This design was run with modified .lib files in place of the original ASAP7 PDK's. Gate delays, capacitances and power were changed (see the excerpt below), so these are not the results of the original ASAP7. The PDK's .lef, .gds and wire RC files are unchanged.

===== config.mk =====
export PLATFORM = asap7
export DESIGN_NAME = axi4_stream_video_out_flat
export DESIGN_NICKNAME = d
export VERILOG_FILES = /design/src/rtl/axi4_stream_video_out_if.sv /design/src/rtl/axi4_stream_video_out.sv /design/src/flat_wrapper.sv
export SDC_FILE = /design/constraint.sdc
export NUM_CORES = 1
export LEC_CHECK = 0
export ABC_AREA = 1
export BC_NLDM_LIB_FILES = /design/modified/asap7sc7p5t_AO_RVT_FF_nldm_211120.lib /design/modified/asap7sc7p5t_INVBUF_RVT_FF_nldm_220122.lib /design/modified/asap7sc7p5t_OA_RVT_FF_nldm_211120.lib /design/modified/asap7sc7p5t_SIMPLE_RVT_FF_nldm_211120.lib /design/modified/asap7sc7p5t_SEQ_RVT_FF_nldm_220123.lib
export BUFFER_PORTS_ARGS = -buffer_cell BUFx3_ASAP7_75t_R
export CAP_MARGIN = 20
export CORE_MARGIN = 2
export CORE_UTILIZATION = 57
export CORNER = BC
export CTS_CLUSTER_DIAMETER = 40
export DETAILED_ROUTE_END_ITERATION = 7
export GPL_TIMING_DRIVEN = 0
export PLACE_DENSITY = 0.81
export SETUP_SLACK_MARGIN = 40.0
export SKIP_CTS_REPAIR_TIMING = 1
export SYNTH_ARGS = -nofsm -noshare
export SYNTH_HDL_FRONTEND = slang
export SYNTH_SLANG_ARGS = --single-unit

===== constraint.sdc =====
# times in ps, capacitances in fF
create_clock -name clk_i -period 125 [get_ports clk_i]
set_input_delay 18.75 -clock clk_i [delete_from_list [all_inputs] [get_ports clk_i]]
set_output_delay 18.75 -clock clk_i [all_outputs]
set_load 2 [all_outputs]

===== src/rtl/axi4_stream_video_out_if.sv =====
// AXI4-Stream video link between the frame buffer read side and the
// display output stage. tuser[0] marks start of frame, tlast marks end of line.
interface axi4_stream_if #(
  parameter int TDATA_WIDTH = 16,
  parameter int TUSER_WIDTH = 1
);
  logic                   tvalid;
  logic                   tready;
  logic [TDATA_WIDTH-1:0] tdata;
  logic [TUSER_WIDTH-1:0] tuser;
  logic                   tlast;

  modport master (output tvalid, output tdata, output tuser, output tlast, input tready);
  modport slave  (input tvalid, input tdata, input tuser, input tlast, output tready);
endinterface


===== src/rtl/axi4_stream_video_out.sv =====
// Display output stage: free-running raster generator that locks the
// incoming AXI4-Stream video onto the raster at start of frame, blanks and
// unlocks on underflow or framing errors, and re-locks at the next frame.
module axi4_stream_video_out #(
  parameter int PX_WIDTH     = 10,
  parameter int TDATA_WIDTH  = 16,
  parameter int FRAME_RES_X  = 1920,
  parameter int FRAME_RES_Y  = 1080,
  parameter int TOTAL_X      = 2200,
  parameter int TOTAL_Y      = 1125,
  parameter int H_SYNC_START = 2008,
  parameter int H_SYNC_LEN   = 44,
  parameter int V_SYNC_START = 1084,
  parameter int V_SYNC_LEN   = 5
) (
  input  logic                clk_i,
  input  logic                rst_i,
  axi4_stream_if.slave        video_i,
  output logic [PX_WIDTH-1:0] px_data_o,
  output logic                de_o,
  output logic                hs_o,
  output logic                vs_o,
  output logic                locked_o,
  output logic                underflow_o,
  output logic                err_o
);

  localparam int HW = (TOTAL_X > 1) ? $clog2(TOTAL_X) : 1;
  localparam int VW = (TOTAL_Y > 1) ? $clog2(TOTAL_Y) : 1;

  // Raster limits kept 32 bits wide so that sync window ends equal to a
  // power-of-two total still compare correctly against the counters.
  localparam logic [31:0] LP_RES_X    = 32'(FRAME_RES_X);
  localparam logic [31:0] LP_RES_Y    = 32'(FRAME_RES_Y);
  localparam logic [31:0] LP_LAST_X   = 32'(TOTAL_X - 1);
  localparam logic [31:0] LP_LAST_Y   = 32'(TOTAL_Y - 1);
  localparam logic [31:0] LP_HS_START = 32'(H_SYNC_START);
  localparam logic [31:0] LP_HS_END   = 32'(H_SYNC_START + H_SYNC_LEN);
  localparam logic [31:0] LP_VS_START = 32'(V_SYNC_START);
  localparam logic [31:0] LP_VS_END   = 32'(V_SYNC_START + V_SYNC_LEN);

  typedef enum logic {
    SEEK_SOF = 1'b0,
    STREAM   = 1'b1
  } state_t;

  state_t              r_state;
  logic [HW-1:0]       r_h_cnt;
  logic [VW-1:0]       r_v_cnt;
  logic [PX_WIDTH-1:0] r_px_data;
  logic                r_de;
  logic                r_hs;
  logic                r_vs;
  logic                r_locked;
  logic                r_underflow;
  logic                r_err;

  logic [31:0]         w_h_ext;
  logic [31:0]         w_v_ext;
  logic                w_h_wrap;
  logic                w_v_wrap;
  logic                w_active;
  logic                w_origin;
  logic                w_line_end;
  logic                w_hs;
  logic                w_vs;
  logic                w_sof;
  logic                w_tready;
  logic                w_frame_err;
  logic                w_unused;

  assign w_h_ext    = 32'(r_h_cnt);
  assign w_v_ext    = 32'(r_v_cnt);
  assign w_h_wrap   = (w_h_ext == LP_LAST_X);
  assign w_v_wrap   = (w_v_ext == LP_LAST_Y);
  assign w_active   = (w_h_ext < LP_RES_X) && (w_v_ext < LP_RES_Y);
  assign w_origin   = (r_h_cnt == '0) && (r_v_cnt == '0);
  assign w_line_end = (w_h_ext == LP_RES_X - 32'd1);
  assign w_hs       = (w_h_ext >= LP_HS_START) && (w_h_ext < LP_HS_END);
  assign w_vs       = (w_v_ext >= LP_VS_START) && (w_v_ext < LP_VS_END);

  // Only the low PX_WIDTH bits of tdata carry pixel data.
  assign w_unused = ^video_i.tdata[TDATA_WIDTH-1:0];

  // A start-of-frame beat may only be taken exactly at raster origin.
  assign w_sof = w_origin & video_i.tvalid & video_i.tuser[0];

  // A beat is misframed if it claims SOF away from the origin or its
  // end-of-line marker disagrees with the raster column.
  assign w_frame_err = (video_i.tuser[0] & ~w_origin) | (video_i.tlast != w_line_end);

  // Ready: while seeking, drain non-SOF beats and hold a SOF until origin;
  // while streaming, pull exactly one beat per active pixel. Reset forces 0.
  always_comb begin
    w_tready = 1'b0;
    if (!rst_i) begin
      case (r_state)
        SEEK_SOF: w_tready = video_i.tvalid & (~video_i.tuser[0] | w_origin);
        STREAM:   w_tready = w_active;
        default:  w_tready = 1'b0;
      endcase
    end
  end

  assign video_i.tready = w_tready;

  // Free-running raster counters, independent of the stream.
  always_ff @(posedge clk_i or posedge rst_i) begin
    if (rst_i) begin
      r_h_cnt <= '0;
      r_v_cnt <= '0;
    end else if (w_h_wrap) begin
      r_h_cnt <= '0;
      r_v_cnt <= w_v_wrap ? '0 : r_v_cnt + 1'b1;
    end else begin
      r_h_cnt <= r_h_cnt + 1'b1;
    end
  end

  // Timing outputs registered from the current raster position.
  always_ff @(posedge clk_i or posedge rst_i) begin
    if (rst_i) begin
      r_de <= 1'b0;
      r_hs <= 1'b0;
      r_vs <= 1'b0;
    end else begin
      r_de <= w_active;
      r_hs <= w_hs;
      r_vs <= w_vs;
    end
  end

  // Lock FSM with registered pixel, lock flag and error pulses; locked
  // reflects the state being entered so it lines up with the pixel.
  always_ff @(posedge clk_i or posedge rst_i) begin
    if (rst_i) begin
      r_state     <= SEEK_SOF;
      r_px_data   <= '0;
      r_locked    <= 1'b0;
      r_underflow <= 1'b0;
      r_err       <= 1'b0;
    end else begin
      r_px_data   <= '0;
      r_underflow <= 1'b0;
      r_err       <= 1'b0;
      case (r_state)
        SEEK_SOF: begin
          if (w_sof) begin
            r_px_data <= video_i.tdata[PX_WIDTH-1:0];
            r_state   <= STREAM;
            r_locked  <= 1'b1;
          end else begin
            r_locked  <= 1'b0;
          end
        end
        STREAM: begin
          r_locked <= 1'b1;
          if (w_active) begin
            if (!video_i.tvalid) begin
              // Underflow wins: nothing was accepted, so no framing check.
              r_underflow <= 1'b1;
              r_state     <= SEEK_SOF;
              r_locked    <= 1'b0;
            end else begin
              r_px_data <= video_i.tdata[PX_WIDTH-1:0];
              if (w_frame_err) begin
                r_err    <= 1'b1;
                r_state  <= SEEK_SOF;
                r_locked <= 1'b0;
              end
            end
          end
        end
        default: begin
          r_state  <= SEEK_SOF;
          r_locked <= 1'b0;
        end
      endcase
    end
  end

  assign px_data_o   = r_px_data;
  assign de_o        = r_de;
  assign hs_o        = r_hs;
  assign vs_o        = r_vs;
  assign locked_o    = r_locked;
  assign underflow_o = r_underflow;
  assign err_o       = r_err;

endmodule

===== src/flat_wrapper.sv =====
// flat-port wrapper written by rule: the top's interface ports become plain ports
module axi4_stream_video_out_flat 
#(
  parameter int PX_WIDTH     = 10,
  parameter int TDATA_WIDTH  = 16,
  parameter int FRAME_RES_X  = 1920,
  parameter int FRAME_RES_Y  = 1080,
  parameter int TOTAL_X      = 2200,
  parameter int TOTAL_Y      = 1125,
  parameter int H_SYNC_START = 2008,
  parameter int H_SYNC_LEN   = 44,
  parameter int V_SYNC_START = 1084,
  parameter int V_SYNC_LEN   = 5
)
  (clk_i, rst_i, px_data_o, de_o, hs_o, vs_o, locked_o, underflow_o, err_o, video_i_tvalid, video_i_tdata, video_i_tuser, video_i_tlast, video_i_tready);
  axi4_stream_if #(.TDATA_WIDTH(TDATA_WIDTH)) video_i_i ();
  input  logic clk_i;
  input  logic rst_i;
  output logic [PX_WIDTH-1:0] px_data_o;
  output logic de_o;
  output logic hs_o;
  output logic vs_o;
  output logic locked_o;
  output logic underflow_o;
  output logic err_o;
  input wire logic [$bits(video_i_i.tvalid)-1:0] video_i_tvalid;
  input wire logic [$bits(video_i_i.tdata)-1:0] video_i_tdata;
  input wire logic [$bits(video_i_i.tuser)-1:0] video_i_tuser;
  input wire logic [$bits(video_i_i.tlast)-1:0] video_i_tlast;
  output wire logic [$bits(video_i_i.tready)-1:0] video_i_tready;
  assign video_i_i.tvalid = video_i_tvalid;
  assign video_i_i.tdata = video_i_tdata;
  assign video_i_i.tuser = video_i_tuser;
  assign video_i_i.tlast = video_i_tlast;
  assign video_i_tready = video_i_i.tready;
  axi4_stream_video_out #(.PX_WIDTH(PX_WIDTH), .TDATA_WIDTH(TDATA_WIDTH), .FRAME_RES_X(FRAME_RES_X), .FRAME_RES_Y(FRAME_RES_Y), .TOTAL_X(TOTAL_X), .TOTAL_Y(TOTAL_Y), .H_SYNC_START(H_SYNC_START), .H_SYNC_LEN(H_SYNC_LEN), .V_SYNC_START(V_SYNC_START), .V_SYNC_LEN(V_SYNC_LEN)) u_core (.clk_i(clk_i), .rst_i(rst_i), .video_i(video_i_i), .px_data_o(px_data_o), .de_o(de_o), .hs_o(hs_o), .vs_o(vs_o), .locked_o(locked_o), .underflow_o(underflow_o), .err_o(err_o));
endmodule

===== asap7_excerpts/config.mk =====
# Some lines of asap7/config.mk
# A value set with ?= is a default, which the design's own settings replace.
export DONT_USE_CELLS          = *x1p*_ASAP7* *xp*_ASAP7*
export DONT_USE_CELLS          += SDF* ICG*
export IO_PLACER_H             ?= M4
export IO_PLACER_V             ?= M5
export PLACE_DENSITY ?= 0.60
export MIN_ROUTING_LAYER       ?= M2
export MIN_CLK_ROUTING_LAYER   ?= M4
export MAX_ROUTING_LAYER       ?= M7

===== asap7_excerpts/tech.lef =====
# Some lines of asap7/lef/asap7_tech_1x_201209.lef
LAYER M1
  TYPE ROUTING ;
  DIRECTION VERTICAL ;
  PITCH 0.036 ;
  WIDTH 0.018 ;
END M1
LAYER M2
  TYPE ROUTING ;
  DIRECTION HORIZONTAL ;
  WIDTH 0.018 ;
  PITCH 0.045 0.036 ;
END M2
LAYER M3
  TYPE ROUTING ;
  DIRECTION VERTICAL ;
  PITCH 0.036 ;
  WIDTH 0.018 ;
END M3
LAYER M4
  TYPE ROUTING ;
  DIRECTION HORIZONTAL ;
  PITCH 0.048 ;
  WIDTH 0.024 ;
END M4
LAYER M5
  TYPE ROUTING ;
  DIRECTION VERTICAL ;
  PITCH 0.048 ;
  WIDTH 0.024 ;
END M5
LAYER M6
  TYPE ROUTING ;
  DIRECTION HORIZONTAL ;
  PITCH 0.064 ;
  WIDTH 0.032 ;
END M6
LAYER M7
  TYPE ROUTING ;
  DIRECTION VERTICAL ;
  PITCH 0.064 ;
  WIDTH 0.032 ;
  TYPE ROUTING ;
  DIRECTION VERTICAL ;
END M7
# Some lines of asap7/lef/asap7sc7p5t_28_R_1x_220121a.lef
SITE asap7sc7p5t
  CLASS CORE ;
  SIZE 0.054 BY 0.270 ;
END asap7sc7p5t

===== asap7_excerpts/setRC.tcl =====
# Some lines of asap7/setRC.tcl
# Resistance in kohm and capacitance in fF, per um of wire. Final timing uses extracted values instead.
set_layer_rc -layer M2 -resistance 4.62311E-02 -capacitance 1.84542E-01
set_layer_rc -layer M3 -resistance 3.63251E-02 -capacitance 1.53955E-01
set_layer_rc -layer M4 -resistance 2.03083E-02 -capacitance 1.89434E-01
set_layer_rc -layer M5 -resistance 1.93005E-02 -capacitance 1.71593E-01
set_layer_rc -layer M6 -resistance 1.18619E-02 -capacitance 1.76146E-01
set_layer_rc -layer M7 -resistance 1.25311E-02 -capacitance 1.47030E-01
set_wire_rc -signal -resistance 3.23151E-02 -capacitance 1.73323E-01
set_wire_rc -clock -resistance 5.13971E-02 -capacitance 1.44549E-01

===== asap7_excerpts/modified/cells.lib =====
/* Modified .lib (not the original ASAP7 values) */
/* An excerpt, not the whole library; the values are the modified ones that the flow read. Cells:
   for some kinds of gate, the type with the most total area after synthesis (run 1). Some cells of
   the worst setup path after layout (run 1) are included. Delay tables are given for some arcs of
   that path, cut to the rows and columns near its slews and loads. Of an arc's conditions, only
   those that set its delay on the path are kept. The other tables are samples, cut to their first
   index points. All files have the units and conditions of the first. Other cells, attributes and
   tables are omitted. */
/* /design/modified/asap7sc7p5t_AO_RVT_FF_nldm_211120.lib (modified) */
library (asap7sc7p5t_AO_RVT_FF_nldm_211120) {
  delay_model : table_lookup;
  capacitive_load_unit (1,ff);
  leakage_power_unit : "1pW";
  time_unit : "1ps";
  voltage_unit : "1V";
  nom_voltage : 0.77;
  lu_table_template (delay_template_7x7_x1) {
    variable_1 : input_net_transition;
    variable_2 : total_output_net_capacitance;
  }
  cell (AO21x1_ASAP7_75t_R) {
    area : 0.08748;
    leakage_power () {
      value : 104.159;
    }
    pin (Y) {
      direction : output;
      function : "(A1 * A2) + (B)";
    }
    pin (A1) {
      direction : input;
      capacitance : 0.824611;
      rise_capacitance : 0.824611;
      fall_capacitance : 0.813424;
    }
    pin (A2) {
      direction : input;
      capacitance : 0.84345;
      rise_capacitance : 0.84345;
      fall_capacitance : 0.843221;
    }
    pin (B) {
      direction : input;
      capacitance : 0.843836;
      rise_capacitance : 0.833668;
      fall_capacitance : 0.843836;
    }
  }
  cell (AOI21x1_ASAP7_75t_R) {
    area : 0.11664;
    pin (Y) {
      direction : output;
      function : "(!A1 * !B) + (!A2 * !B)";
      timing () {
        related_pin : "B";
        timing_sense : negative_unate;
        timing_type : combinational;
        when : "(A1 * !A2)";
        cell_rise (delay_template_7x7_x1) {
          index_1 ("5, 10");
          index_2 ("0.36, 0.72, 1.44");
          values ( \
            "4.08099, 4.69604, 5.87158", \
            "4.99102, 5.60765, 6.79681" \
          );
        }
      }
    }
    pin (A1) {
      direction : input;
      capacitance : 1.64892;
      rise_capacitance : 1.62696;
      fall_capacitance : 1.64892;
    }
    pin (A2) {
      direction : input;
      capacitance : 1.44939;
      rise_capacitance : 1.44816;
      fall_capacitance : 1.44939;
    }
    pin (B) {
      direction : input;
      capacitance : 1.65135;
      rise_capacitance : 1.65135;
      fall_capacitance : 1.64804;
    }
  }
}
/* /design/modified/asap7sc7p5t_INVBUF_RVT_FF_nldm_220122.lib (modified) */
library (asap7sc7p5t_INVBUF_RVT_FF_nldm_211120) {
  lu_table_template (delay_template_7x7_x1) {
    variable_1 : input_net_transition;
    variable_2 : total_output_net_capacitance;
  }
  cell (BUFx3_ASAP7_75t_R) {
    area : 0.08748;
    pin (Y) {
      direction : output;
      function : "A";
      timing () {
        related_pin : "A";
        timing_sense : positive_unate;
        timing_type : combinational;
        cell_fall (delay_template_7x7_x1) {
          index_1 ("5, 10");
          index_2 ("1.44, 2.88, 5.76");
          values ( \
            "11.4448, 12.9586, 15.512", \
            "12.9618, 14.4768, 17.0238" \
          );
        }
      }
    }
    pin (A) {
      direction : input;
      capacitance : 0.866891;
      rise_capacitance : 0.866708;
      fall_capacitance : 0.866891;
    }
  }
  cell (INVx1_ASAP7_75t_R) {
    area : 0.04374;
    leakage_power () {
      value : 25.4406;
    }
    pin (Y) {
      direction : output;
      function : "!A";
    }
    pin (A) {
      direction : input;
      capacitance : 0.615344;
      rise_capacitance : 0.61531;
      fall_capacitance : 0.615344;
    }
  }
  cell (INVx4_ASAP7_75t_R) {
    area : 0.08748;
    pin (Y) {
      direction : output;
      function : "!A";
      timing () {
        related_pin : "A";
        timing_sense : negative_unate;
        timing_type : combinational;
        cell_rise (delay_template_7x7_x1) {
          index_1 ("20, 40");
          index_2 ("2.88, 5.76");
          values ( \
            "7.94879, 10.7912", \
            "10.5338, 14.2889" \
          );
        }
      }
    }
    pin (A) {
      direction : input;
      capacitance : 2.33397;
      rise_capacitance : 2.33397;
      fall_capacitance : 2.33065;
    }
  }
}
/* /design/modified/asap7sc7p5t_OA_RVT_FF_nldm_211120.lib (modified) */
library (asap7sc7p5t_OA_RVT_FF_nldm_211120) {
  lu_table_template (delay_template_7x7_x1) {
    variable_1 : input_net_transition;
    variable_2 : total_output_net_capacitance;
  }
  cell (OA21x2_ASAP7_75t_R) {
    area : 0.10206;
    leakage_power () {
      value : 126.681;
    }
    pin (Y) {
      direction : output;
      function : "(A1 * B) + (A2 * B)";
      timing () {
        related_pin : "A2";
        timing_sense : positive_unate;
        timing_type : combinational;
        cell_fall (delay_template_7x7_x1) {
          index_1 ("5, 10");
          index_2 ("1.44, 2.88");
          values ( \
            "15.5395, 17.8257", \
            "16.8249, 19.0641" \
          );
        }
      }
    }
    pin (A1) {
      direction : input;
      capacitance : 0.581256;
      rise_capacitance : 0.573513;
      fall_capacitance : 0.581256;
    }
    pin (A2) {
      direction : input;
      capacitance : 0.609581;
      rise_capacitance : 0.609581;
      fall_capacitance : 0.609516;
    }
    pin (B) {
      direction : input;
      capacitance : 0.598142;
      rise_capacitance : 0.598142;
      fall_capacitance : 0.591497;
    }
  }
}
/* /design/modified/asap7sc7p5t_SIMPLE_RVT_FF_nldm_211120.lib (modified) */
library (asap7sc7p5t_SIMPLE_RVT_FF_nldm_250407) {
  lu_table_template (delay_template_7x7) {
    variable_1 : input_net_transition;
    variable_2 : total_output_net_capacitance;
  }
  power_lut_template (power_template_7x7) {
    variable_1 : input_transition_time;
    variable_2 : total_output_net_capacitance;
  }
  cell (AND2x2_ASAP7_75t_R) {
    area : 0.08748;
    cell_leakage_power : 106.012;
    leakage_power () {
      value : 106.012;
    }
    pin (Y) {
      direction : output;
      function : "(A * B)";
    }
    pin (A) {
      direction : input;
      capacitance : 0.678632;
      rise_capacitance : 0.678632;
      fall_capacitance : 0.665083;
    }
    pin (B) {
      direction : input;
      capacitance : 0.692413;
      rise_capacitance : 0.691367;
      fall_capacitance : 0.692413;
    }
  }
  cell (AND3x4_ASAP7_75t_R) {
    area : 0.20412;
    pin (Y) {
      direction : output;
      function : "(A * B * C)";
      timing () {
        related_pin : "A";
        timing_sense : positive_unate;
        timing_type : combinational;
        cell_fall (delay_template_7x7) {
          index_1 ("5, 10");
          index_2 ("2.88, 5.76");
          values ( \
            "10.2055, 11.6884", \
            "11.2019, 12.6736" \
          );
        }
      }
    }
    pin (A) {
      direction : input;
      capacitance : 1.30231;
      rise_capacitance : 1.29988;
      fall_capacitance : 1.30231;
    }
    pin (B) {
      direction : input;
      capacitance : 1.24885;
      rise_capacitance : 1.24885;
      fall_capacitance : 1.21012;
    }
    pin (C) {
      direction : input;
      capacitance : 1.29143;
      rise_capacitance : 1.29143;
      fall_capacitance : 1.25136;
    }
  }
  cell (NAND2x1_ASAP7_75t_R) {
    area : 0.08748;
    cell_leakage_power : 91.2785;
    leakage_power () {
      value : 91.2785;
    }
    pin (Y) {
      direction : output;
      function : "(!A) + (!B)";
      internal_power () {
        related_pin : "B";
        rise_power (power_template_7x7) {
          index_1 ("5, 10, 20");
          index_2 ("0.72, 1.44");
          values ( \
            "0.246042, 0.269004", \
            "0.224405, 0.244327", \
            "0.216756, 0.228674" \
          );
        }
      }
    }
    pin (A) {
      direction : input;
      capacitance : 1.03582;
      rise_capacitance : 1.03582;
      fall_capacitance : 1.0035;
    }
    pin (B) {
      direction : input;
      capacitance : 1.03733;
      rise_capacitance : 1.03578;
      fall_capacitance : 1.03733;
    }
  }
  cell (NAND2x2_ASAP7_75t_R) {
    area : 0.1458;
    pin (Y) {
      direction : output;
      function : "(!A) + (!B)";
      timing () {
        related_pin : "A";
        timing_sense : negative_unate;
        timing_type : combinational;
        cell_fall (delay_template_7x7) {
          index_1 ("10, 20");
          index_2 ("1.44, 2.88, 5.76");
          values ( \
            "3.43018, 4.32332, 5.91491", \
            "4.00416, 5.03538, 6.84787" \
          );
        }
      }
    }
    pin (A) {
      direction : input;
      capacitance : 2.01513;
      rise_capacitance : 2.01513;
      fall_capacitance : 1.95474;
    }
    pin (B) {
      direction : input;
      capacitance : 2.13289;
      rise_capacitance : 2.12923;
      fall_capacitance : 2.13289;
    }
  }
  cell (NOR2x1_ASAP7_75t_R) {
    area : 0.08748;
    cell_leakage_power : 42.2031;
    leakage_power () {
      value : 42.2031;
    }
    pin (Y) {
      direction : output;
      function : "(!A * !B)";
      timing () {
        related_pin : "B";
        timing_sense : negative_unate;
        timing_type : combinational;
        cell_fall (delay_template_7x7) {
          index_1 ("5, 10");
          index_2 ("0.72, 1.44, 2.88");
          values ( \
            "3.05523, 4.02163, 5.86233", \
            "3.75968, 4.80833, 6.66698" \
          );
        }
      }
      internal_power () {
        related_pin : "B";
        rise_power (power_template_7x7) {
          index_1 ("5, 10");
          index_2 ("0.72, 1.44, 2.88");
          values ( \
            "0.419599, 0.429296, 0.437095", \
            "0.408818, 0.41686, 0.427458" \
          );
        }
      }
    }
    pin (A) {
      direction : input;
      capacitance : 1.04586;
      rise_capacitance : 1.01064;
      fall_capacitance : 1.04586;
    }
    pin (B) {
      direction : input;
      capacitance : 1.06002;
      rise_capacitance : 1.06002;
      fall_capacitance : 1.05814;
    }
  }
  cell (OR2x2_ASAP7_75t_R) {
    area : 0.08748;
    cell_leakage_power : 124.955;
    leakage_power () {
      value : 124.955;
    }
    pin (Y) {
      direction : output;
      function : "(A) + (B)";
      timing () {
        related_pin : "A";
        timing_sense : positive_unate;
        timing_type : combinational;
        cell_rise (delay_template_7x7) {
          index_1 ("5, 10");
          index_2 ("1.44, 2.88");
          values ( \
            "9.57008, 11.1481", \
            "10.6157, 12.1897" \
          );
        }
      }
    }
    pin (A) {
      direction : input;
      capacitance : 0.763578;
      rise_capacitance : 0.74681;
      fall_capacitance : 0.763578;
    }
    pin (B) {
      direction : input;
      capacitance : 0.760816;
      rise_capacitance : 0.760816;
      fall_capacitance : 0.760056;
    }
  }
  cell (TIEHIx1_ASAP7_75t_R) {
    area : 0.04374;
    cell_leakage_power : 0.596744;
    leakage_power () {
      value : 0.596744;
    }
    pin (H) {
      direction : output;
      function : "1";
    }
  }
  cell (XOR2x2_ASAP7_75t_R) {
    area : 0.16038;
    cell_leakage_power : 127.753;
    leakage_power () {
      value : 127.753;
    }
    pin (Y) {
      direction : output;
      function : "(A * !B) + (!A * B)";
      timing () {
        related_pin : "A";
        timing_sense : non_unate;
        timing_type : combinational;
        cell_rise (delay_template_7x7) {
          index_1 ("5, 10");
          index_2 ("1.44, 2.88");
          values ( \
            "19.0114, 21.1391", \
            "20.2191, 22.3502" \
          );
        }
      }
    }
    pin (A) {
      direction : input;
      capacitance : 0.995826;
      rise_capacitance : 0.918719;
      fall_capacitance : 0.995826;
    }
    pin (B) {
      direction : input;
      capacitance : 1.08174;
      rise_capacitance : 1.08174;
      fall_capacitance : 1.0752;
    }
  }
}
/* /design/modified/asap7sc7p5t_SEQ_RVT_FF_nldm_220123.lib (modified) */
library (asap7sc7p5t_SEQ_RVT_FF_nldm_220123) {
  lu_table_template (delay_template_7x7) {
    variable_1 : input_net_transition;
    variable_2 : total_output_net_capacitance;
  }
  power_lut_template (passive_power_template_7x1) {
    variable_1 : input_transition_time;
  }
  cell (DFFASRHQNx1_ASAP7_75t_R) {
    area : 0.37908;
    leakage_power () {
      value : 207.831;
    }
    pin (QN) {
      direction : output;
      function : "IQN";
      timing () {
        related_pin : "CLK";
        timing_sense : non_unate;
        timing_type : rising_edge;
        cell_fall (delay_template_7x7) {
          index_1 ("20, 40");
          index_2 ("5.76, 11.52");
          values ( \
            "40.0818, 50.3333", \
            "42.8178, 53.0755" \
          );
        }
      }
    }
    pin (CLK) {
      direction : input;
      capacitance : 0.689318;
      rise_capacitance : 0.689318;
      fall_capacitance : 0.689052;
      internal_power () {
        when : "(!D * !RESETN * !SETN * !QN)";
        rise_power (passive_power_template_7x1) {
          index_1 ("5, 10, 20");
          values ( \
            "0.377985, 0.372516, 0.367218" \
          );
        }
      }
    }
    pin (D) {
      direction : input;
      capacitance : 0.854098;
      rise_capacitance : 0.854098;
      fall_capacitance : 0.8501;
    }
    pin (RESETN) {
      direction : input;
      capacitance : 1.09999;
      rise_capacitance : 1.09999;
      fall_capacitance : 1.09642;
    }
    pin (SETN) {
      direction : input;
      capacitance : 1.59531;
      rise_capacitance : 1.59209;
      fall_capacitance : 1.59531;
    }
    ff (IQN,IQNN) {
      clear : "!SETN";
      clocked_on : "CLK";
      next_state : "!D";
      preset : "!RESETN";
    }
  }
}

# results with the modified .lib
Word-level counts from Yosys, hierarchy flattened
Cells that the tools add are included. Widths: inputs -> output; s select.

$lt $le $gt $ge: 6. Mux-type cells: 20. Add/subtract/negate cells: 2. Reductions and logical operators: 6. Bitwise logic cells: 9. Eq/ne operators: 4.

Operator list (count): $mux 10 (3); $lt 11x11->1 const B (2); $pmux 10 s2 (1); $add 12x1->12 const B (1); $eq 12x11->1 const B (1); $eq 12x12->1 const B (1); $ge 12x11->1 const B (1); $logic_not 12->1 (1); $lt 12x11->1 const B (1); $lt 12x12->1 const B (1); $mux 1 (12); $mux 12 (1); $add 11x1->11 const B (1); $eq 11x11->1 const B (1); $ge 11x11->1 const B (1); $logic_not 11->1 (1); $mux 11 (1); $and 1x1->1 (4); $logic_and 1x1->1 (4); $pmux 1 s2 (2); $not 1->1 (3); $or 1x1->1 (2); $ne 1x1->1 (1).

Register bits after elaboration: 39. Input port bits: 21.

Longest topological paths before layout
Gate-level depths: netlist (run 1).

Word-level depth: 9. Depth in mapped cells: 10.

Worst setup path after synthesis (run 1)
OpenSTA, ideal clock, no wires.

Path type: register to register. Start point: register u_core.r_h_cnt[0]. End point: register u_core.r_h_cnt[10]. Cell stages (with the launch flop): 9. Library setup time: 9.6 ps. Buffers on the path: 0. Setup slack: 7.6 ps. Period minus slack after synthesis: 117.4 ps. Arrival time: 107.8 ps. Path through: DFFASRHQNx1 > NOR2x1 > NAND2x1 > INVx1 > NAND2x1 > NOR2x1 > NAND2x1 > NOR2x1 > XOR2x2.

Longest elaborated chain between the ends: 2.

RTL lines: start, declared (line axi4_stream_video_out.sv:48) `logic [HW-1:0] r_h_cnt;`; start signal, assigned (line axi4_stream_video_out.sv:116) `r_h_cnt <= r_h_cnt + 1'b1;`; $add 12x1->12 / $eq 12x12->1 (equally long branches) (line axi4_stream_video_out.sv:116, axi4_stream_video_out.sv:74); $mux 12 (*) (line axi4_stream_video_out.sv:112) `end else if (w_h_wrap) begin`.

Mark *: on every way between the ends. The rest lies on a longest branch, timed or not. A chain may end at the register's enable or synchronous reset.

Worst setup path in the final report (run 1)
Start point: register u_core.r_h_cnt[7]. End point: output port video_i_tready.

Longest elaborated chain between the ends: 6.

RTL lines: parallel branches: the longest is 4 deep, another holds $lt 12x11->1; $pmux 1 s2 (*) (line axi4_stream_video_out.sv:97) `case (r_state)`; $mux 1 (*) (line axi4_stream_video_out.sv:96) `if (!rst_i) begin`; end, declared (line flat_wrapper.sv:30) `output wire logic [$bits(video_i_i.tready)-1:0] video_i_tready;`.

Mark *: on every way between the ends.

Cells and area after synthesis (run 1), for the excerpt's cell types
Cells by type: DFFASRHQNx1 (count 39, total area 14.784 sq um); NOR2x1 (count 45, total area 3.937 sq um); NAND2x1 (count 36, total area 3.149 sq um); INVx1 (count 46, total area 2.012 sq um); XOR2x2 (count 7, total area 1.123 sq um); AND2x2 (count 11, total area 0.962 sq um); AO21x1 (count 7, total area 0.612 sq um); AOI21x1 (count 4, total area 0.467 sq um); OA21x2 (count 3, total area 0.306 sq um); OR2x2 (count 3, total area 0.262 sq um); AND3x4 (count 1, total area 0.204 sq um); NAND2x2 (count 1, total area 0.146 sq um); INVx4 (count 1, total area 0.087 sq um); TIEHIx1 (count 1, total area 0.044 sq um); other types (15) (count 35, total area 4.243 sq um); total (count 240, total area 32.338 sq um).

Cell delays on the worst setup path of the routed design (run 1)
With extracted wires. A load is pins plus wire; the timer also models wire resistance, so a delay can differ from the table's value at that load.

Path type: register to output. Launch clock arrival: 42.6 ps.

Arc by arc: DFFASRHQNx1 (timing arc CLK -> QN, transitions rise -> fall, input wire delay 0.0 ps, input slew 35.4 ps, fanout 6, output load 8.03 fF, cell delay 45.3 ps); INVx4 (timing arc A -> Y, transitions fall -> rise, input wire delay 1.7 ps, input slew 36.7 ps, fanout 4, output load 5.18 fF, cell delay 12.9 ps); NAND2x2 (timing arc A -> Y, transitions rise -> fall, input wire delay 0.3 ps, input slew 16.2 ps, fanout 2, output load 1.47 fF, cell delay 3.8 ps); OA21x2 (timing arc A2 -> Y, transitions fall -> fall, input wire delay 0.1 ps, input slew 4.1 ps, fanout 2, output load 2.24 fF, cell delay 16.5 ps); AND3x4 (timing arc A -> Y, transitions fall -> fall, input wire delay 0.3 ps, input slew 9.5 ps, fanout 2, output load 2.79 fF, cell delay 11.0 ps); AOI21x1 (timing arc B -> Y, transitions fall -> rise, input wire delay 0.3 ps, input slew 5.4 ps, fanout 1, output load 1.35 fF, cell delay 5.8 ps); NOR2x1 (timing arc B -> Y, transitions rise -> fall, input wire delay 0.2 ps, input slew 8.6 ps, fanout 1, output load 0.88 fF, cell delay 3.8 ps); BUFx3 (timing arc A -> Y, transitions fall -> fall, input wire delay 0.0 ps, input slew 4.7 ps, fanout 1, output load 2.38 fF, cell delay 12.2 ps).

Arrival time: 157.0 ps. Data required time: 106.2 ps. Setup slack: -50.7 ps.

# results with the modified .lib
==> results.sh, run 1 <==
export IMPL_tritoncts_clock_tree="built"
export IMPL_per_cell_routed_wire_length_um=1.43
export IMPL_crit_reg2reg_launch="u_core.r_h_cnt[7]$_DFF_PP0_"
export IMPL_die_h_um=11.5
export IMPL_vias=2285
export IMPL_power_density_nw_per_um2=14800
export IMPL_post_route_total_power_uw=644
export IMPL_fin_tns_setup_ps=-215
export IMPL_timing_fmax_ghz=5.69
export IMPL_routed_wirelength_um=587
export IMPL_required_ps=106
export IMPL_hold_path_class="input port to register"
export IMPL_clockRootBuffer="BUFx2_ASAP7_75t_R"
export IMPL_run_status="finished, violations left"
export IMPL_timing_critical_path_arrival_ps=157
export IMPL_maximum_number_of_pins_on_one_net_before_global_route_repair=40
export IMPL_detail_route_vias_per_cell=5.56
export IMPL_timing_hold_worst_path_depth=4
export IMPL_route_m3_wl_um=308
export IMPL_report_final_hold_viol_count=2
export IMPL_cell_area_after_placement_um2=38.7
export IMPL_layout_setup_ws_ps=-50.7
export IMPL_p_clk_share_pct=43.1
export IMPL_detail_route_iter0_violations=53
export IMPL_place_gp_congestion=0.578
export IMPL_drcViolationCount=0
export IMPL_final_number_of_max_transition_violations=0
export IMPL_dp_worst_setup_slack_ps=-5.29
export IMPL_critical_path_startpoint="u_core.r_h_cnt[7]$_DFF_PP0_"
export IMPL_grt_pass1_wl_um=887
export IMPL_place_hpwl_um=423
export IMPL_ys_types=29
export IMPL_design_die_area_um2=133
export IMPL_drt_pass1_iterations=2
export IMPL_insertion_delay_ps=43
export IMPL_synthesis_yosys_warnings=1
export IMPL_effective_utilization_at_floorplan_pct=59.5
export IMPL_synthDominantCellAreaShare_pct=45.7
export IMPL_rsz0062_at_grt="true"
export IMPL_multi_input_comb_area_um2=16.1
export IMPL_relSlewSlack_pct=52.3
export IMPL_critical_path_class="register to primary output"
export IMPL_floorplan_rows=27
export IMPL_synthesis_instances=240
export IMPL_seq_area_um2=14.8
export IMPL_r2r_worst_path_cells=8
export IMPL_layout_common_cells="BUFx3_ASAP7_75t_R, NOR2x1_ASAP7_75t_R, DFFASRHQNx1_ASAP7_75t_R, TIEHIx1_ASAP7_75t_R, INVx1_ASAP7_75t_R"
export IMPL_p_leak_uw=0.0223
export IMPL_final_common_cell="BUFx3_ASAP7_75t_R"
export IMPL_clk_transition_reported_paths_ps=35
export IMPL_worst_clock_skew_ps=5.29
export IMPL_path_max_fanout=6
export IMPL_worstSetupEndpointType="primary output"
export IMPL_sequentialPowerShare_pct=46.9
export IMPL_worst_r2r_endpoint="u_core.r_v_cnt[8]$_DFFE_PP0P_"
export IMPL_cellInternalPower_uw=377
export IMPL_switching_power_uw=267
export IMPL_ys_ff_latch=39
export IMPL_timing_hold_worst_start="video_i_tuser"
export IMPL_synth_seq_area_share_pct=45.7
export IMPL_setup_worst_path_end="video_i_tready"
export IMPL_ioPinCount=38
export IMPL_wl_m2_um=207
export IMPL_ir_drop_mv=4.91
export IMPL_tightest_slew_ps=153
export IMPL_htree_num_levels=2
export IMPL_post_synthesis_cell_area_um2=32.3
export IMPL_cts_path_max_buffers=2
export IMPL_syn_to_final_growth_pct=34.6
export IMPL_finalCriticalPeriod_ps=176
export IMPL_m4_wirelength_um=39
export IMPL_final_antenna_net_count=0
export IMPL_grt_pass1_vias=1998
export IMPL_syn_mean_instance_area_um2=0.135
export IMPL_netlist_top_cells_area="DFFASRHQNx1_ASAP7_75t_R, NOR2x1_ASAP7_75t_R, NAND2x1_ASAP7_75t_R, INVx1_ASAP7_75t_R, NAND3x1_ASAP7_75t_R"
export IMPL_final_area_um2=43.5
export IMPL_p_sw_share_pct=41.4
export IMPL_timing_final_setup_violations=23
export IMPL_drv_cap=0
export IMPL_port_buffers=31
export IMPL_regToRegSetupSlack_ps=-13
export IMPL_groute_usage_overall_pct=5.01
export IMPL_numClockSinks=39
export IMPL_fillerInstances=233
export IMPL_comb_power_share_pct=10.0
export IMPL_failing_checks="negative hold slack, negative setup slack"
export IMPL_die_width_um=11.5
export IMPL_layout_nets=377
export IMPL_number_of_buffers_inserted_during_clock_tree_synthesis=5
export IMPL_num_antenna_cells=0
export IMPL_hold_worst_slack_ps=-4.31
export IMPL_post_synth_top_area_cell="DFFASRHQNx1_ASAP7_75t_R"
export IMPL_crit_path_start_kind="register"
export IMPL_timing_final_crit_share_pct=141
export IMPL_gr_total_overflow=0
export IMPL_core_area_um2=54.3
export IMPL_final_layout_size_suffix_gt1_share_pct=37.3
[critical path, stage by stage (launching register included)]
cell	delay (ps)
DFFASRHQNx1_ASAP7_75t_R	45
INVx4_ASAP7_75t_R	13
NAND2x2_ASAP7_75t_R	4
OA21x2_ASAP7_75t_R	16
AND3x4_ASAP7_75t_R	11
AOI21x1_ASAP7_75t_R	6
NOR2x1_ASAP7_75t_R	4
BUFx3_ASAP7_75t_R	12
[cell type report]
cell class	instances	share of cell area, %
tap	54	3.62
inverter	50	5.83
clock inverter	3	1.24
clock buffer	5	0.838
timing repair buffer	70	13.6
tie	39	3.92
sequential	39	34.0
multi-input combinational	151	37.0
[per-layer routing]
| metal | GRT usage, % | up-vias | share of wire (%) |
|---|---|---|---|
| M1 | - | 920 | - |
| M3 | 10.1 | 117 | 52 |
| M4 | 1.51 | 30 | 6.6 |
| M5 | 2.59 | 0 | 5.5 |
| M6 | 0 | 0 | 0 |
| M2 | 10.2 | 1218 | 35 |
| M7 | 0 | - | 0 |
[cell families (layout without fill, tap and decap cells)]
logic type / Yosys count / after routing / share of synthesized area [%]
buf+inv: 50 / 128 / 7.30
simple gates: 123 / 123 / 36.5
other cells: 1 / 39 / 0.135
flops: 39 / 39 / 45.7
xor+xnor: 9 / 9 / 4.51
compound gates: 18 / 19 / 5.82
[cells in the mapped netlist, drive strengths merged]
master	count
AND2	11
AND3	10
TIEHI	1
OA21	3
AND4	4
OR5	1
INV	50
OR2	3
OAI21	1
NOR3	3
XOR2	8
NAND2	37
OR4	1
AOI22	1
DFFASRHQN	39
AND5	1
AO32	2
NOR2	45
AOI21	4
NAND3	7
XNOR2	1
AO21	7
[through the flow]
step,util [%],cells
CTS,72.9,371
detailed placement,71.3,363
global placement,71.3,363
global route,80.1,411
floorplan,-,278
finish,80.1,411
[power groups by stage]
stage	registers [µW]	logic (µW)	clock network [µW]
2_1_floorplan	312	34.4	0
3_3_place_gp	312	49.0	0
3_5_place_dp	312	49.4	0
4_1_cts	302	49.4	281
5_1_grt	302	67.9	296
6_report	302	64.3	278
[how the worst min path moves through the flow]
stage                                    endpoint  slack [ps]
floorplan                  u_core.err_o$_DFF_PP0_          18
global placement      u_core.r_h_cnt[0]$_DFF_PP0_          23
detailed placement    u_core.r_h_cnt[0]$_DFF_PP0_          23
CTS                 u_core.px_data_o[3]$_DFF_PP0_         -17
global route               u_core.err_o$_DFF_PP0_          -6
finish                     u_core.err_o$_DFF_PP0_          -4
[flip-flops by register name, summed over array words and instances (netlist names)]
name / count
u_core.hs_o: 1
u_core.r_state: 1
u_core.underflow_o: 1
u_core.err_o: 1
u_core.r_h_cnt: 12
u_core.r_v_cnt: 11
u_core.px_data_o: 10
u_core.vs_o: 1
u_core.de_o: 1
Note: power is estimated with default switching activity, not from simulation.
==> run 2: changes to the inputs <==
CORE_MARGIN = default   (was 2)
# results with the modified .lib
==> results.sh, run 2 (synthesis gave the netlist of run 1 again) <==
export IMPL_critical_path_depth=7
export IMPL_drcViolationCount=0
export IMPL_crit_path_start_kind="register"
export IMPL_num_antenna_cells=0
export IMPL_ioPinCount=38
export IMPL_ir_drop_mv=5.00
export IMPL_regToRegSetupSlack_ps=-7
export IMPL_number_of_buffers_inserted_during_clock_tree_synthesis=5
export IMPL_vias=2297
export IMPL_effective_utilization_at_floorplan_pct=59.1
export IMPL_tightest_slew_ps=151
export IMPL_detail_route_iter0_violations=23
export IMPL_maximum_number_of_pins_on_one_net_before_global_route_repair=40
export IMPL_grt_pass1_vias=1934
export IMPL_cp_cell_sequence="INVx2 > NAND2x2 > OA21x2 > AND3x4 > AOI21x1 > NOR2x1 > BUFx3"
export IMPL_tritoncts_clock_tree="built"
export IMPL_drt_pass1_iterations=4
export IMPL_cell_area_after_placement_um2=38.7
export IMPL_timing_final_crit_share_pct=136
export IMPL_die_h_um=9.53
export IMPL_finalCriticalPeriod_ps=170
export IMPL_hold_path_class="input port to register"
export IMPL_final_area_um2=44.3
export IMPL_hold_worst_slack_ps=-3.63
export IMPL_cts_path_max_buffers=2
export IMPL_syn_to_final_growth_pct=36.8
export IMPL_timing_final_setup_violations=23
export IMPL_final_antenna_net_count=0
export IMPL_critical_path_startpoint="u_core.r_h_cnt[8]$_DFF_PP0_"
export IMPL_groute_usage_overall_pct=7.05
export IMPL_max_stage_delay_ps=41
export IMPL_core_area_um2=54.7
export IMPL_place_hpwl_um=385
export IMPL_critical_path_class="register to primary output"
export IMPL_port_buffers=31
export IMPL_final_layout_size_suffix_gt1_share_pct=39.3
export IMPL_worst_clock_skew_ps=4.96
export IMPL_relSlewSlack_pct=52.8
export IMPL_dp_worst_setup_slack_ps=-4.58
export IMPL_per_cell_routed_wire_length_um=1.35
export IMPL_clockRootBuffer="BUFx2_ASAP7_75t_R"
export IMPL_grt_pass1_wl_um=812
export IMPL_rsz0062_at_grt="true"
export IMPL_path_max_fanout=3
export IMPL_r2r_worst_path_cells=8
export IMPL_drv_cap=0
export IMPL_worst_r2r_endpoint="u_core.r_v_cnt[3]$_DFFE_PP0P_"
export IMPL_layout_setup_ws_ps=-44.6
export IMPL_fin_tns_setup_ps=-120
export IMPL_kind_of_cell_adding_the_most_delay_to_the_critical_path="flip-flops"
export IMPL_die_width_um=9.53
export IMPL_numClockSinks=39
export IMPL_critical_path_slowest_cell="DFFASRHQNx1_ASAP7_75t_R"
export IMPL_crit_reg2reg_launch="u_core.r_h_cnt[7]$_DFF_PP0_"
export IMPL_timing_fmax_ghz=5.90
export IMPL_final_number_of_max_transition_violations=0
export IMPL_floorplan_rows=27
export IMPL_required_ps=106
export IMPL_detail_route_vias_per_cell=5.50
export IMPL_timing_critical_path_arrival_ps=151
export IMPL_insertion_delay_ps=41
export IMPL_layout_common_cells="BUFx3_ASAP7_75t_R, NOR2x1_ASAP7_75t_R, DFFASRHQNx1_ASAP7_75t_R, TIEHIx1_ASAP7_75t_R, INVx1_ASAP7_75t_R"
export IMPL_clk_transition_reported_paths_ps=33
export IMPL_power_density_nw_per_um2=14400
export IMPL_setup_worst_path_end="video_i_tready"
export IMPL_design_die_area_um2=90.9
export IMPL_run_status="finished, violations left"
export IMPL_routed_wirelength_um=565
export IMPL_layout_nets=384
export IMPL_place_gp_congestion=0.525
export IMPL_final_core_area_utilization_pct=80.9
export IMPL_worst_path_buf_inv=2
export IMPL_final_common_cell="BUFx3_ASAP7_75t_R"
export IMPL_worstSetupEndpointType="primary output"
export IMPL_report_final_hold_viol_count=2
export IMPL_largest_register="u_core.r_h_cnt"
export IMPL_gr_total_overflow=0
export IMPL_post_route_total_power_uw=639
export IMPL_p_leak_uw=0.0232
export IMPL_largest_reg_flops=12
export IMPL_failing_checks="negative hold slack, negative setup slack"
export IMPL_htree_num_levels=2
-- run 2: changes by cell type in the layout (fill, tap and decap cells not counted), sizes merged --
cell,before,now
BUF,75,84
CKINVDC,1,0
INV,52,51
-- run 2: routing by layer --
layer  vias up  wire length [µm]  share of wire [%]  GRT usage, %
M7           -                 0                  0             0
M3         116               310                 55          14.8
M2        1224               192                 34          15.1
M4          26                42                7.4          2.30
M1         931                 -                  -             -
M5           0                18                3.2          2.21
M6           0                 0                  0             0
-- run 2: stage by stage --
stage	hold WS (ps)	std cells
after floorplan	17.7	278
final	-3.63	418
after detailed placement	23.3	363
after global routing	-4.62	418
after CTS	-15.4	371
after global placement	23.0	363
-- run 2: final cells by class --
class	instances	area [µm²]
multi-input cells	151	16.4
flip-flops and latches	39	14.8
tie cells	39	1.71
well taps	54	1.57
inverters	50	2.55
repair buffers	77	6.56
clock inverters	1	0.117
clock buffers	7	0.598
fillers	249	10.5
-- run 2: worst min-delay path by stage --
| stage | startpoint | end | slack [ps] | cells after the start |
|---|---|---|---|---|
| after floorplan | video_i_tvalid | u_core.err_o$_DFF_PP0_ | 18 | 1 |
| after global placement | u_core.r_h_cnt[0]$_DFF_PP0_ | u_core.r_h_cnt[0]$_DFF_PP0_ | 23 | 0 |
| after detailed placement | u_core.r_h_cnt[0]$_DFF_PP0_ | u_core.r_h_cnt[0]$_DFF_PP0_ | 23 | 0 |
| after CTS | video_i_tdata[9] | u_core.px_data_o[9]$_DFF_PP0_ | -15 | 3 |
| after global routing | video_i_tuser | u_core.err_o$_DFF_PP0_ | -5 | 4 |
| final | video_i_tuser | u_core.err_o$_DFF_PP0_ | -4 | 4 |
-- run 2: worst min-delay path: stages --
cell and delay, ps:
BUFx3_ASAP7_75t_R 10, NAND2x1_ASAP7_75t_R 8, NAND2x1_ASAP7_75t_R 3, AND3x1_ASAP7_75t_R 7
-- run 2: power by group --
part / switching, µW / internal [µW] / total, µW
sequential: 0 / 302 / 302
clock: 202 / 71.7 / 274
combinational: 44.0 / 19.2 / 63.2
total: 246 / 393 / 639
